**src/rtl/regfile_write_arbiter.sv**
```systemverilog
// Register file write-port owner: zero-fills registers after reset,
// then round-robin arbitrates ALU and load writebacks.
module regfile_write_arbiter #(
  parameter int registerFileAdressBits = 3,
  parameter int numRegisters = 8,
  parameter int registerDataWidth = 16
) (
  input  logic clk,
  input  logic clearN,
  input  logic aluValid,
  output logic aluReady,
  input  logic [registerFileAdressBits-1:0] aluReg,
  input  logic [registerDataWidth-1:0] aluData,
  input  logic memValid,
  output logic memReady,
  input  logic [registerFileAdressBits-1:0] memReg,
  input  logic [registerDataWidth-1:0] memData,
  output logic [registerFileAdressBits-1:0] writeReg,
  output logic [registerDataWidth-1:0] writeData,
  output logic regWrite,
  output logic initDone,
  output logic [numRegisters-1:0] pendingMask
);

  localparam int AW = registerFileAdressBits;
  localparam int DW = registerDataWidth;
  localparam logic [AW-1:0] LAST_PTR = AW'(numRegisters - 1);
  localparam logic ST_INIT = 1'b0;
  localparam logic ST_RUN = 1'b1;

  logic state_q, state_d;
  logic [AW-1:0] initPtr_q, initPtr_d;
  logic regWrite_q, regWrite_d;
  logic [AW-1:0] writeReg_q, writeReg_d;
  logic [DW-1:0] writeData_q, writeData_d;
  logic initDone_q, initDone_d;
  logic lastMem_q, lastMem_d;
  logic aluFull_q, aluFull_d;
  logic [AW-1:0] aluReg_q, aluReg_d;
  logic [DW-1:0] aluData_q, aluData_d;
  logic memFull_q, memFull_d;
  logic [AW-1:0] memReg_q, memReg_d;
  logic [DW-1:0] memData_q, memData_d;

  logic run;
  logic grantA, grantM;
  logic aluLoad, memLoad;

  // Grants depend only on buffered state, never on the valid inputs.
  always_comb begin
    run = initDone_q;
    grantA = run && aluFull_q && (!memFull_q || lastMem_q);
    grantM = run && memFull_q && (!aluFull_q || !lastMem_q);
    aluReady = run && (!aluFull_q || grantA);
    memReady = run && (!memFull_q || grantM);
    aluLoad = aluValid && aluReady && (aluReg != '0);
    memLoad = memValid && memReady && (memReg != '0);
  end

  // Hazard mask: buffered destinations plus the write on the port.
  always_comb begin
    pendingMask = '0;
    if (run) begin
      if (aluFull_q) pendingMask[aluReg_q] = 1'b1;
      if (memFull_q) pendingMask[memReg_q] = 1'b1;
      if (regWrite_q) pendingMask[writeReg_q] = 1'b1;
    end
  end

  // Next state: zero-fill sequencing, then grant and buffer updates.
  always_comb begin
    state_d = state_q;
    initPtr_d = initPtr_q;
    regWrite_d = 1'b0;
    writeReg_d = writeReg_q;
    writeData_d = writeData_q;
    initDone_d = initDone_q;
    lastMem_d = lastMem_q;
    aluFull_d = aluFull_q;
    aluReg_d = aluReg_q;
    aluData_d = aluData_q;
    memFull_d = memFull_q;
    memReg_d = memReg_q;
    memData_d = memData_q;
    if (state_q == ST_INIT) begin
      regWrite_d = 1'b1;
      writeReg_d = initPtr_q;
      writeData_d = '0;
      initPtr_d = initPtr_q + 1'b1;
      if (initPtr_q == LAST_PTR) state_d = ST_RUN;
    end else begin
      initDone_d = 1'b1;
      if (grantA) begin
        regWrite_d = 1'b1;
        writeReg_d = aluReg_q;
        writeData_d = aluData_q;
        aluFull_d = 1'b0;
        lastMem_d = 1'b0;
      end else if (grantM) begin
        regWrite_d = 1'b1;
        writeReg_d = memReg_q;
        writeData_d = memData_q;
        memFull_d = 1'b0;
        lastMem_d = 1'b1;
      end
      if (aluLoad) begin
        aluFull_d = 1'b1;
        aluReg_d = aluReg;
        aluData_d = aluData;
      end
      if (memLoad) begin
        memFull_d = 1'b1;
        memReg_d = memReg;
        memData_d = memData;
      end
    end
  end

  // State registers; reset drops buffers and restarts the zero-fill.
  always_ff @(posedge clk or negedge clearN) begin
    if (!clearN) begin
      state_q <= ST_INIT;
      initPtr_q <= AW'(1);
      regWrite_q <= 1'b0;
      writeReg_q <= '0;
      writeData_q <= '0;
      initDone_q <= 1'b0;
      lastMem_q <= 1'b1;
      aluFull_q <= 1'b0;
      aluReg_q <= '0;
      aluData_q <= '0;
      memFull_q <= 1'b0;
      memReg_q <= '0;
      memData_q <= '0;
    end else begin
      state_q <= state_d;
      initPtr_q <= initPtr_d;
      regWrite_q <= regWrite_d;
      writeReg_q <= writeReg_d;
      writeData_q <= writeData_d;
      initDone_q <= initDone_d;
      lastMem_q <= lastMem_d;
      aluFull_q <= aluFull_d;
      aluReg_q <= aluReg_d;
      aluData_q <= aluData_d;
      memFull_q <= memFull_d;
      memReg_q <= memReg_d;
      memData_q <= memData_d;
    end
  end

  assign regWrite = regWrite_q;
  assign writeReg = writeReg_q;
  assign writeData = writeData_q;
  assign initDone = initDone_q;

endmodule
```
**config.mk**
```make
export PLATFORM = ihp-sg13g2
export DESIGN_NAME = regfile_write_arbiter
export DESIGN_NICKNAME = d
export VERILOG_FILES = /design/src/rtl/regfile_write_arbiter.sv
export SDC_FILE = /design/constraint.sdc
export NUM_CORES = 1
export LEC_CHECK = 0
export BUFFER_PORTS_ARGS = -buffer_cell sg13g2_buf_2
export CAP_MARGIN = 20
export CORE_MARGIN = 18
export CORE_UTILIZATION = 54
export DETAILED_ROUTE_END_ITERATION = 10
export PLACE_DENSITY = 0.81
export SYNTH_ARGS = -nofsm -noshare
export SYNTH_HDL_FRONTEND = slang
export SYNTH_SLANG_ARGS = --single-unit
```
**constraint.sdc**
```tcl
create_clock -name clk -period 1.3 [get_ports clk]
set_input_delay 0.065 -clock clk [delete_from_list [all_inputs] [get_ports clk]]
set_output_delay 0.065 -clock clk [all_outputs]
set_load 0.02 [all_outputs]
```
# Yosys cells after proc, flatten, opt, wreduce, memory -nomap -nowiden
# Cells that the tools add are included.
# totals
register_bits	66
in_bits	42
output_inout_bits	31
# op_classes
muxes	30
n_bitwise	2
order_cmp	6
n_addsub	1
reduce_logical	30
n_eq_ne	3
# ops
operator	n
$mux W16	3
$mux W8	6
$or A8 B8 Y8	2
$mux W1	15
$logic_and A1 B1 Y1	13
$lt A3 B4 Y1 const B	3
$demux W1 S3	3
$ge A3 B1 Y1 const B	3
$mux W3	3
$reduce_and A2 Y1	4
$reduce_bool A2 Y1	3
$reduce_bool A3 Y1	2
$logic_or A1 B1 Y1	4
$add A3 B1 Y3 const B	1
$eq A3 B3 Y1 const B	1
$logic_not A1 Y1	3
$ne A3 B1 Y1 const B	1
$reduce_and A3 Y1	1
$ne A2 B1 Y1 const B	1

# Logic depth before layout (Yosys ltp)
# Gate-level depths: netlist of run 1.
# depth
ltp_word	12
depth_mapped	8
mapped_depth_nobuf	4

# Worst setup path before layout of run 1
# No wires, ideal clock.
# synth_timing
path_kind	register -> register
startpoint	register initDone_q (netlist: initDone)
endpoint	register aluData_q[0]
path_buffers	3
slack_ns	0.190
period_less_slack_ns	1.110
t_required_ns	1.178
arrival_ns	0.988
path_stages_with_launch	8
cell_sequence	dfrbpq_1 -> buf_8 -> and2_1 -> buf_8 -> nand3_1 -> nor2_1 -> buf_4 -> mux2_1
# synth_between
elab_chain_cells	7
# synth_rtl
element	line	source
from (decl)	36	logic initDone_q, initDone_d;
from (signal assigned)	141	initDone_q <= initDone_d;
$logic_and A1 B1 Y1 (2 in series)	52	grantA = run && aluFull_q && (!memFull_q || lastMem_q);
$logic_or A1 B1 Y1	54	aluReady = run && (!aluFull_q || grantA);
$logic_and A1 B1 Y1 *	54	
$logic_and A1 B1 Y1 * (2 in series)	56	aluLoad = aluValid && aluReady && (aluReg != '0);
$reduce_and A2 Y1 (no source line) *	-	
to (signal assigned)	145	aluData_q <= aluData_d;
to (decl)	40	logic [DW-1:0] aluData_q, aluData_d;
# Mark *: on every way between the ends. The rest lies on a longest branch, timed or not.
# A chain may end at the register's enable or synchronous reset.

# Worst setup path in the final report of run 1
# layout_timing
startpoint	register memFull_q
endpoint	output pendingMask[6]
# layout_between
elab_chain_cells	5
# layout_rtl
element	line	source
from (decl)	41	logic memFull_q, memFull_d;
from (signal assigned)	146	memFull_q <= memFull_d;
$mux W8 *	65	if (memFull_q) pendingMask[memReg_q] = 1'b1;
$mux W8 *	63	if (run) begin
$or A8 B8 Y8 (no source line)	-	
$mux W8 *	66	if (regWrite_q) pendingMask[writeReg_q] = 1'b1;
$mux W8 *	63	
to (decl)	22	output logic [numRegisters-1:0] pendingMask
# Mark *: on every way between the ends. The rest lies on a longest branch, timed or not. The select of a mux whose other input is x is not followed.

==> qor.txt, run 1 <==
Outcome = complete, but fails checks
Failing checks = fanout limit
Fin cells = 444
Clock sink count = 66
GPL Wtd Cong = 0.515
Die width = 137 um
Critical-path maximum fanout = 7
Lkg Pwr = 224 nW
Largest family of logic cells by synthesized area = simple AND/OR/NAND/NOR gates
Crit path launch type = flip-flop
Mux cell area share after synthesis = 0.114
Routed WL = 11.7 mm
Clock buffer depth = 2
Fin Setup TNS = 0 ps
Relative slew slack = 0.903
Clock root cell = buf_4
Util after Layout = 0.751
Post-route cell area = 7440 um^2
Num CTS Buffers = 17
First-pass GRT wire length = 18.5 mm
CP max stage delay = 220 ps
1st-pass router iterations = 4
Die H = 137 um
Tcrit/Tclk final = 0.924
Netlist Area Pre-Place = 5560 um^2
CP endpoint kind = primary output
Tapcell count = 0
Synthesis-to-finish area growth = 33.8%
Critical path's top delay family = simple AND/OR/NAND/NOR gates
Cell Rows = 26
Clock-pin transition on the worst setup and hold timing paths = 30 ps
FMAX = 833 MHz
Clock Skews = 8.35 ps
Worst path slowest cell = dfrbpq_2
Power per Cell Area = 1060 nW/um^2
Drt via density = 5.97
Metal2 WL = 6.57 mm
TritonCTS clock tree = done
DR WL Metal3 = 4.56 mm
Register area share after synthesis = 0.581
Setup violations, final = 0
Syn Inst Count = 280
Syn nets = 322
Critical path arrival = 1140 ps
Final Critical Period = 1200 ps
Vias in the first global route = 2690
Post-synth top area cell = dfrbpq_1
Top-area cell type share of the netlist area = 0.581
VDD IR max = 0.0119 V
Worst Path Buf+Inv = 2
Post-synthesis register bit count = 66
Core ar. = 9910 um^2
# DRC = 0
Synth cell types = 27
YS warnings = 1
Final nets = 474
Gr usage total = 0.0881
Simple-gate portion of the synthesized area = 0.150
Drt initial violations = 198
Total number of vias = 2651
IO Pins = 73
RSZ-0062 raised after global routing = false
Cells after DPL = 371
Critical path type = reg -> out
GRT Residual Overflow = 0
Slew @ Worst Pin = 242 ps
Initial Util = 0.562
Largest net degree at the start of global routing = 17
Post-DP Area = 6270 um^2
Area contributors post-synth = dfrbpq_1 58%, mux2_1 11%, nor2_1 3.7%, a21oi_1 3.6%, a22oi_1 3.5%
Number of diodes = 0
Clk Latency, worst-skew pair = 340 ps
Most frequent cells in the layout = 78 x buf_2, 64 x dfrbpq_1, 42 x dlygate4sd3_1
Mean Syn Cell Area = 19.9 um^2
Routed len/inst = 26.3 um
Post-route ant nets = 0
Antenna violations before repair = 0
Layout cell share with drive strength beyond 1 = 0.232
# Post-CTS Setup Buffers = 0
Fillcell total = 388
Commonest non-fill, non-tap cell in the layout = buf_2
Htree depth = 4
WL Metal4 = 525 um
Max Slew Vio Count = 0
Compound-gate portion of the synthesized area = 0.0971
Critical Path RT = 1240 ps
Die Footprint = 18900 um^2
Hold Violations, Final = 0
Crit path top cell by count = nand3_1
Pins over their fanout limit = 1
DP HPWL = 8.19 mm
PortBufs = 72
Total of max-cap violations = 0
Cell Chain, Critical Path = buf_4, nor2b_1, nand3_1, nand3_1, and2_1, buf_2
XOR/XNOR share of the synthesized area = 0.00783
Hold crit path type = in -> reg
worst min-delay path: cells and delay by family:
| family | cells | cell delay (ps) |
|---|---|---|
| AND/OR/NAND/NOR | 1 | 90 |
| AO/OA/AOI/OAI | 1 | 110 |
| buffers and inverters | 1 | 60 |
final timing paths:
check,from,end,slack (ps),depth (start not counted)
max in group asynchronous,clearN,writeData[14]$_DFFE_PN0P_,540,4
min,memValid,memFull_q$_DFFE_PN0P_,20,3
max reg2reg,initDone$_DFFE_PN0P_,memData_q[4]$_DFFE_PN0P_,110,5
min in group asynchronous,clearN,writeData[7]$_DFFE_PN0P_,280,2
max,memFull_q$_DFFE_PN0P_,pendingMask[6],100,6
min reg2reg,initPtr_q[0]$_DFFE_PN1N_,state_q$_DFF_PN0_,300,1
routing by layer:
layer   track usage  vias to the layer above  part of all wire
Metal1            -                     1356                 -
Metal2        0.247                     1214              0.56
Metal3        0.120                       81              0.39
Metal4      0.00220                        0             0.045
Metal5            0                        -                 0
power breakdown:
part / internal, mW / switching (mW)
clock network: 0.959 / 0.585
registers: 3.73 / 0.371
logic: 1.08 / 1.19
layout make-up:
class	count	area, um^2	area share
Clock buffer	17	392	0.0527
Clock inverter	14	76.2	0.0102
Inverter	9	50.8	0.00683
Multi-Input combinational cell	189	2060	0.277
Sequential cell	66	3240	0.435
Timing Repair Buffer	149	1630	0.219
Yosys cell counts:
master	number
a21o_1	2
a21oi_1	22
a21oi_2	1
a221oi_1	1
a22oi_1	18
and2_1	9
and3_1	1
buf_1	3
buf_2	5
buf_4	3
buf_8	5
dfrbpq_1	66
inv_1	9
mux2_1	35
nand2_1	13
nand2b_1	8
nand3_1	10
nand3b_1	2
nand4_1	5
nor2_1	28
nor2b_1	4
nor3_1	14
o21ai_1	10
or2_1	1
or3_1	2
xnor2_1	2
xor2_1	1
metrics by stage:
stage	power, mW	setup slack [ps]	hold WS [ps]
3_5_place_dp	6.24	130	251
3_3_place_gp	6.17	164	246
4_1_cts	7.88	20.4	1.81
2_1_floorplan	5.47	190	162
6_report	7.92	98.9	22.2
5_1_grt	8.31	0.552	7.73
state kept, by name (all words and copies together) (netlist names):
signal,cells
state_q,1
memReg_q,3
writeReg,3
aluFull_q,1
lastMem_q,1
initPtr_q,3
aluReg_q,3
memData_q,16
aluData_q,16
regWrite,1
writeData,16
memFull_q,1
initDone,1
what timing repair did:
action	CTS	global route
gates cloned	0	0
setup endpoints to repair	1	22
resized for setup	1	7
hold buffers	42	0
endpoints found under the hold margin	39	0
logic make-up (layout without fill, tap and decap cells):
| group | after synthesis | count (layout) |
|---|---|---|
| AOI/OAI and AO/OA | 54 | 54 |
| xor gates and xnor gates | 3 | 3 |
| buffers and inverters | 25 | 189 |
| DFF | 66 | 66 |
| muxes | 35 | 35 |
| and+or+nand+nor | 97 | 97 |
Power figures use the tool's default switching activity.
==> inputs of run 2 (changes only) <==
--- a/config.mk
+++ b/config.mk
@@ -10,6 +10,7 @@
 export CORE_MARGIN = 18
 export CORE_UTILIZATION = 54
 export DETAILED_ROUTE_END_ITERATION = 10
+export GPL_TIMING_DRIVEN = 0
 export PLACE_DENSITY = 0.81
 export SYNTH_ARGS = -nofsm -noshare
 export SYNTH_HDL_FRONTEND = slang
==> run 2 against run 1 <==
The run still ends with fanout limit unresolved. Sequential cell count unchanged. Sequential share of layout area decreased by 2.4 points. Power increased by 6.6%. Cell area increased by 5.9%. Wire length increased by 24%. Clock-buffer cell count unchanged. Critical path type is now reg -> reg. Global-route usage increased by 0.87 points. First-iteration DRC count increased by 54%. Register-to-register slack got worse by 95 ps.
==> qor.txt, run 2 (synthesized netlist as in run 1, its figures left out) <==
Tapcell count = 0 (unchanged)
WL Metal4 = 1.37 mm (was 525 um)
GR peak layer = Metal2 (unchanged)
Most frequent cells in the layout = 77 x buf_2, 62 x dfrbpq_1, 40 x dlygate4sd3_1 (was 78 x buf_2, 64 x dfrbpq_1, 42 x dlygate4sd3_1)
Die Footprint = 18900 um^2 (unchanged)
Cells after DPL = 378 (was 371)
Metal4 usage = 0.00538 (was 0.00220)
Power per Cell Area = 1070 nW/um^2 (was 1060 nW/um^2)
Initial Util = 0.562 (unchanged)
Worst slack at placement = -472 ps (was 130 ps)
Clock root cell = buf_4 (unchanged)
Routed len/inst = 31.9 um (was 26.3 um)
Clock sink count = 66 (unchanged)
Metal3 Usage GRT = 0.132 (was 0.120)
Drt initial violations = 304 (was 198)
Crit path launch type = flip-flop (unchanged)
Core ar. = 9910 um^2 (unchanged)
IO Pins = 73 (unchanged)
Total of max-cap violations = 0 (unchanged)
Critical R2R Capture = writeData[9]$_DFFE_PN0P_ (was memData_q[4]$_DFFE_PN0P_)
Relative slew slack = 0.901 (was 0.903)
Drt via density = 6.57 (was 5.97)
Number of diodes = 0 (unchanged)
Hold Violations, Final = 0 (unchanged)
Fin Hold WS = 39.0 ps (was 22.2 ps)
Worst reg-to-reg path cell count = 9 (was 5)
Fin cells = 455 (was 444)
Clock-pin transition on the worst setup and hold timing paths = 30 ps (about the same)
Flop-to-flop setup slack = 10 ps (was 110 ps)
Critical path arrival = 1480 ps (was 1140 ps)
Fillcell total = 341 (was 388)
Post-route ant nets = 0 (unchanged)
Clk Latency, worst-skew pair = 330 ps (was 340 ps)
Routed WL = 14.5 mm (was 11.7 mm)
Pins over their fanout limit = 1 (unchanged)
First-pass GRT wire length = 20.2 mm (was 18.5 mm)
PortBufs = 72 (unchanged)
Largest net degree at the start of global routing = 17 (unchanged)
DR WL Metal3 = 5.50 mm (was 4.56 mm)
Metal2 usage = 0.268 (was 0.247)
Cell Rows = 26 (unchanged)
Vias in the first global route = 2864 (was 2690)
GPL Wtd Cong = 0.515 (about the same)
Critical Path RT = 1490 ps (was 1240 ps)
# DRC = 0 (unchanged)
Max Slew Vio Count = 0 (unchanged)
Setup violations, final = 0 (unchanged)
Layout cell share with drive strength beyond 1 = 0.281 (was 0.232)
Tcrit/Tclk final = 0.989 (was 0.924)
Hold crit path type = in -> async (was in -> reg)
Final worst-path setup slack = 14.6 ps (was 98.9 ps)
Fin Setup TNS = 0 ps (unchanged)
Slew @ Worst Pin = 249 ps (was 242 ps)
RSZ-0062 raised after global routing = true (was false)
Final Critical Period = 1290 ps (was 1200 ps)
TritonCTS clock tree = done (unchanged)
Die width = 137 um (unchanged)
Post-DP Area = 6400 um^2 (was 6270 um^2)
Clock Skews = 4.96 ps (was 8.35 ps)
Post-route cell area = 7880 um^2 (was 7440 um^2)
1st-pass router iterations = 4 (unchanged)
CP endpoint kind = flip-flop (was primary output)
Antenna violations before repair = 0 (unchanged)
Total number of vias = 2991 (was 2651)
GRT Residual Overflow = 0 (unchanged)
Reg2reg start = state_q$_DFF_PN0_ (was initDone$_DFFE_PN0P_)
DP HPWL = 8.81 mm (was 8.19 mm)
Final nets = 485 (was 474)
Outcome = complete, but fails checks (unchanged)
Synthesis-to-finish area growth = 41.6% (was 33.8%)
Die H = 137 um (unchanged)
Clock buffer depth = 2 (unchanged)
Num CTS Buffers = 17 (unchanged)
Htree depth = 4 (unchanged)
FMAX = 778 MHz (was 833 MHz)
Critical path type = reg -> reg (was reg -> out)
Metal2 WL = 7.63 mm (was 6.57 mm)
Util after Layout = 0.795 (was 0.751)
VDD IR max = 0.00920 V (was 0.0119 V)
Gr usage total = 0.0968 (was 0.0881)
Failing checks = fanout limit (unchanged)
Critical-path maximum fanout = 8 (was 7)
Lkg Pwr = 211 nW (was 224 nW)
Total power = 8.44 mW (was 7.92 mW)
Commonest non-fill, non-tap cell in the layout = buf_2 (unchanged)
==> run 2: power breakdown <==
| part | internal [mW] | total, mW | switching (mW) |
|---|---|---|---|
| Combinational | 1.34 | 2.76 | 1.41 |
| Sequential | 3.73 | 4.11 | 0.378 |
| Clock | 0.959 | 1.57 | 0.616 |
| Total | 6.03 | 8.44 | 2.41 |
==> run 2: worst max path at each step <==
stage | from | to | slack (ps) | depth (start not counted)
global placement | aluFull_q$_DFFE_PN0P_ | writeData[14]$_DFFE_PN0P_ | 160 | 6
global route | aluFull_q$_DFFE_PN0P_ | pendingMask[1] | -30 | 8
floorplan | initDone$_DFFE_PN0P_ | aluData_q[0]$_DFFE_PN0P_ | 190 | 7
CTS | aluFull_q$_DFFE_PN0P_ | pendingMask[0] | 10 | 7
finish | state_q$_DFF_PN0_ | writeData[9]$_DFFE_PN0P_ | 10 | 9
detailed placement | initDone$_DFFE_PN0P_ | memData_q[12]$_DFFE_PN0P_ | -470 | 10
==> run 2: area by class of cell <==
type	instances	area, um^2	area share
plain buffers	14	265	0.0336
clock buffers	17	392	0.0497
clock inverters	14	76.2	0.00967
inverters	9	49.0	0.00622
multi-input cells	189	2100	0.267
flip-flops and latches	66	3240	0.411
repair buffers	146	1750	0.222
==> run 2: critical path, cell delays in order (launching register included) <==
cell and delay, ps:
dfrbpq_2 190, buf_8 70, buf_16 70, and2_1 100, buf_8 90, and3_1 140, buf_8 80, buf_2 130
a22oi_1 140, a21oi_1 140
==> run 2: metal layers <==
layer | share of wire | up-vias
Metal1 | - | 1384
Metal2 | 0.53 | 1431
Metal3 | 0.38 | 174
Metal4 | 0.094 | 2
Metal5 | 0.00090 | -
==> run 2: what timing repair did <==
action / in CTS / in global routing
pin swaps: 3 / 4
hold buffers: 41 / 1
setup buffers: 5 / 3
endpoints found under the setup margin: 59 / 46
hold endpoints to repair: 38 / 1
resized for setup: 30 / 22
==> inputs of run 3 (changes only) <==
--- a/config.mk
+++ b/config.mk
@@ -11,7 +11,7 @@
 export CORE_UTILIZATION = 54
 export DETAILED_ROUTE_END_ITERATION = 10
 export GPL_TIMING_DRIVEN = 0
-export PLACE_DENSITY = 0.81
+export PLACE_DENSITY = 0.79
 export SYNTH_ARGS = -nofsm -noshare
 export SYNTH_HDL_FRONTEND = slang
 export SYNTH_SLANG_ARGS = --single-unit
==> run 3 against run 2 <==
The flow still finishes with violations (fanout limit). First-iteration DRC count increased by 8.2%. Fmax is 0.24% lower. Global-route usage rose by 1.2 points. Core utilization up 1.4 points. Clock skew up 3.0 ps. Die area unchanged. Register-to-register slack is essentially flat. Wire length is 8.6% higher. Via count increased by 3.0%. Critical endpoint is now aluData_q[0]$_DFFE_PN0P_.
==> qor.txt, run 3 (synthesized netlist as in run 1, its figures left out) <==
Num CTS Buffers = 17 (unchanged)
Critical path type = reg -> reg (unchanged)
Drt initial violations = 329 (was 304)
Fillcell total = 318 (was 341)
CP endpoint kind = flip-flop (unchanged)
DR WL Metal3 = 6.19 mm (was 5.50 mm)
IO Pins = 73 (unchanged)
Commonest non-fill, non-tap cell in the layout = buf_2 (unchanged)
Antenna violations before repair = 0 (unchanged)
Lkg Pwr = 209 nW (was 211 nW)
Crit path from = initDone$_DFFE_PN0P_ (was state_q$_DFF_PN0_)
Tapcell count = 0 (unchanged)
Failing checks = fanout limit (unchanged)
FMAX = 776 MHz (was 778 MHz)
Hold crit path type = in -> async (unchanged)
Vias in the first global route = 3018 (was 2864)
Core ar. = 9910 um^2 (unchanged)
Worst Path Buf+Inv = 5 (unchanged)
PortBufs = 72 (unchanged)
Critical Path Stages = 9 (unchanged)
Area of the multi-input gates = 2100 um^2 (unchanged)
Clock-pin transition on the worst setup and hold timing paths = 30 ps (about the same)
Critical path's top delay family = buffers and inverters (unchanged)
WL Metal4 = 1.38 mm (was 1.37 mm)
Power per Cell Area = 1080 nW/um^2 (was 1070 nW/um^2)
Gr usage total = 0.109 (was 0.0968)
Drt via density = 6.69 (was 6.57)
Final Critical Period = 1290 ps (about the same)
Clock sink count = 66 (unchanged)
TritonCTS clock tree = done (unchanged)
Clk Latency, worst-skew pair = 340 ps (was 330 ps)
Critical Path RT = 1510 ps (was 1490 ps)
Slew @ Worst Pin = 263 ps (was 249 ps)
# DRC = 0 (unchanged)
Crit path launch type = flip-flop (unchanged)
Total power = 8.62 mW (was 8.44 mW)
Worst slack at placement = -490 ps (was -472 ps)
Initial Util = 0.562 (unchanged)
Hold Violations, Final = 0 (unchanged)
Total of max-cap violations = 0 (unchanged)
Clock root cell = buf_4 (unchanged)
Post-route ant nets = 0 (unchanged)
Routed WL = 15.8 mm (was 14.5 mm)
Worst reg-to-reg path cell count = 9 (unchanged)
First-pass GRT wire length = 22.6 mm (was 20.2 mm)
Critical R2R Capture = aluData_q[0]$_DFFE_PN0P_ (was writeData[9]$_DFFE_PN0P_)
Fin Hold WS = 203 ps (was 39.0 ps)
Die H = 137 um (unchanged)
Pins over their fanout limit = 1 (unchanged)
Clock buffer depth = 2 (unchanged)
Reg2reg start = initDone$_DFFE_PN0P_ (was state_q$_DFF_PN0_)
Layout cell share with drive strength beyond 1 = 0.286 (was 0.281)
Clock Skews = 7.93 ps (was 4.96 ps)
Post-DP Area = 6400 um^2 (about the same)
Die width = 137 um (unchanged)
Cell Chain, Critical Path = buf_8, buf_16, and2_1, buf_8, nand3_1, nor2_2, buf_8, buf_16, mux2_1 (was buf_8, buf_16, and2_1, buf_8, and3_1, buf_8, buf_2, a22oi_1, a21oi_1)
Worst path slowest cell = dfrbpq_2 (unchanged)
GRT Residual Overflow = 0 (unchanged)
DP HPWL = 8.89 mm (was 8.81 mm)
Most frequent cells in the layout = 78 x buf_2, 62 x dfrbpq_1, 42 x dlygate4sd3_1 (was 77 x buf_2, 62 x dfrbpq_1, 40 x dlygate4sd3_1)
Tcrit/Tclk final = 0.991 (was 0.989)
Critical-path maximum fanout = 8 (unchanged)
Metal2 WL = 8.14 mm (was 7.63 mm)
CP max stage delay = 190 ps (about the same)
Routed len/inst = 34.2 um (was 31.9 um)
Relative slew slack = 0.895 (was 0.901)
VDD IR max = 0.00781 V (was 0.00920 V)
Cell Rows = 26 (unchanged)
FF+latch area = 3240 um^2 (unchanged)
GPL Wtd Cong = 0.515 (about the same)
1st-pass router iterations = 4 (unchanged)
Outcome = complete, but fails checks (unchanged)
Largest net degree at the start of global routing = 17 (unchanged)
Flop-to-flop setup slack = 10 ps (about the same)
Total number of vias = 3082 (was 2991)
Final nets = 491 (was 485)
Critical Path End = aluData_q[0]$_DFFE_PN0P_ (was writeData[9]$_DFFE_PN0P_)
Htree depth = 4 (unchanged)
Die Footprint = 18900 um^2 (unchanged)
Max Slew Vio Count = 0 (unchanged)
Final worst-path setup slack = 11.6 ps (was 14.6 ps)
Critical path arrival = 1500 ps (was 1480 ps)
Setup violations, final = 0 (unchanged)
Crit path top cell by count = buf_8 (unchanged)
Post-route cell area = 8010 um^2 (was 7880 um^2)
Number of diodes = 0 (unchanged)
Synthesis-to-finish area growth = 44.0% (was 41.6%)
-- run 3: changes by cell type in the layout (fill, tap and decap cells not counted) --
cell / delta
nand2_2: -1
nor2b_1: -1
dlygate4sd3_1: +2
nor2b_2: +1
buf_2: +1
buf_8: +2
nand2_1: +1
buf_16: +1
-- run 3: per-stage QoR --
step           cells   util  setup TNS, ps
2_1_floorplan    280      -              0
3_3_place_gp     352  0.627              0
3_5_place_dp     377  0.646         -11080
4_1_cts          455  0.781              0
5_1_grt          461  0.809           -126
6_report         461  0.809              0
-- run 3: worst min path at each step --
| stage | start | to | slack, ps | cells past startpoint |
|---|---|---|---|---|
| 2_1_floorplan | clearN | aluData_q[0]$_DFFE_PN0P_ | 160 | 0 |
| 3_3_place_gp | memReg[0] | memReg_q[0]$_DFFE_PN0P_ | 240 | 3 |
| 3_5_place_dp | memReg[0] | memReg_q[0]$_DFFE_PN0P_ | 250 | 3 |
| 4_1_cts | aluValid | aluData_q[5]$_DFFE_PN0P_ | 130 | 5 |
| 5_1_grt | clearN | writeData[9]$_DFFE_PN0P_ | 200 | 3 |
| 6_report | clearN | writeData[9]$_DFFE_PN0P_ | 200 | 3 |
-- run 3: layer usage --
layer	track usage	vias up	share of wire
Metal1	-	1397	-
Metal2	0.295	1498	0.52
Metal3	0.144	183	0.39
Metal4	0.0183	4	0.088
Metal5	0	-	0.0029
-- run 3: layout make-up --
cell class,count,share of cell area
Multi-Input combinational cell,189,0.262
Timing Repair Buffer,150,0.236
Inverter,9,0.00611
Buffer,16,0.0326
Sequential cell,66,0.404
Clock inverter,14,0.00951
Clock buffer,17,0.0489
-- run 3: what timing repair did --
item,CTS,global route
gates resized for setup,29,26
setup buffers,5,6
hold buffers,42,0
setup endpoints to repair,59,45
pin swaps,4,6
endpoints found under the hold margin,39,0
-- run 3: where the power goes --
| part | switching [mW] | total, mW | internal, mW |
|---|---|---|---|
| Combinational | 1.46 | 2.84 | 1.38 |
| Sequential | 0.425 | 4.15 | 3.73 |
| Clock | 0.667 | 1.63 | 0.960 |
-- run 3: worst register-to-register path: cells and delay by family (launching register included) --
| family | cells | stage delay [ps] |
|---|---|---|
| multiplexers | 1 | 180 |
| AND/OR/NAND/NOR | 3 | 360 |
| flip-flops | 1 | 190 |
| buffers and inverters | 5 | 450 |
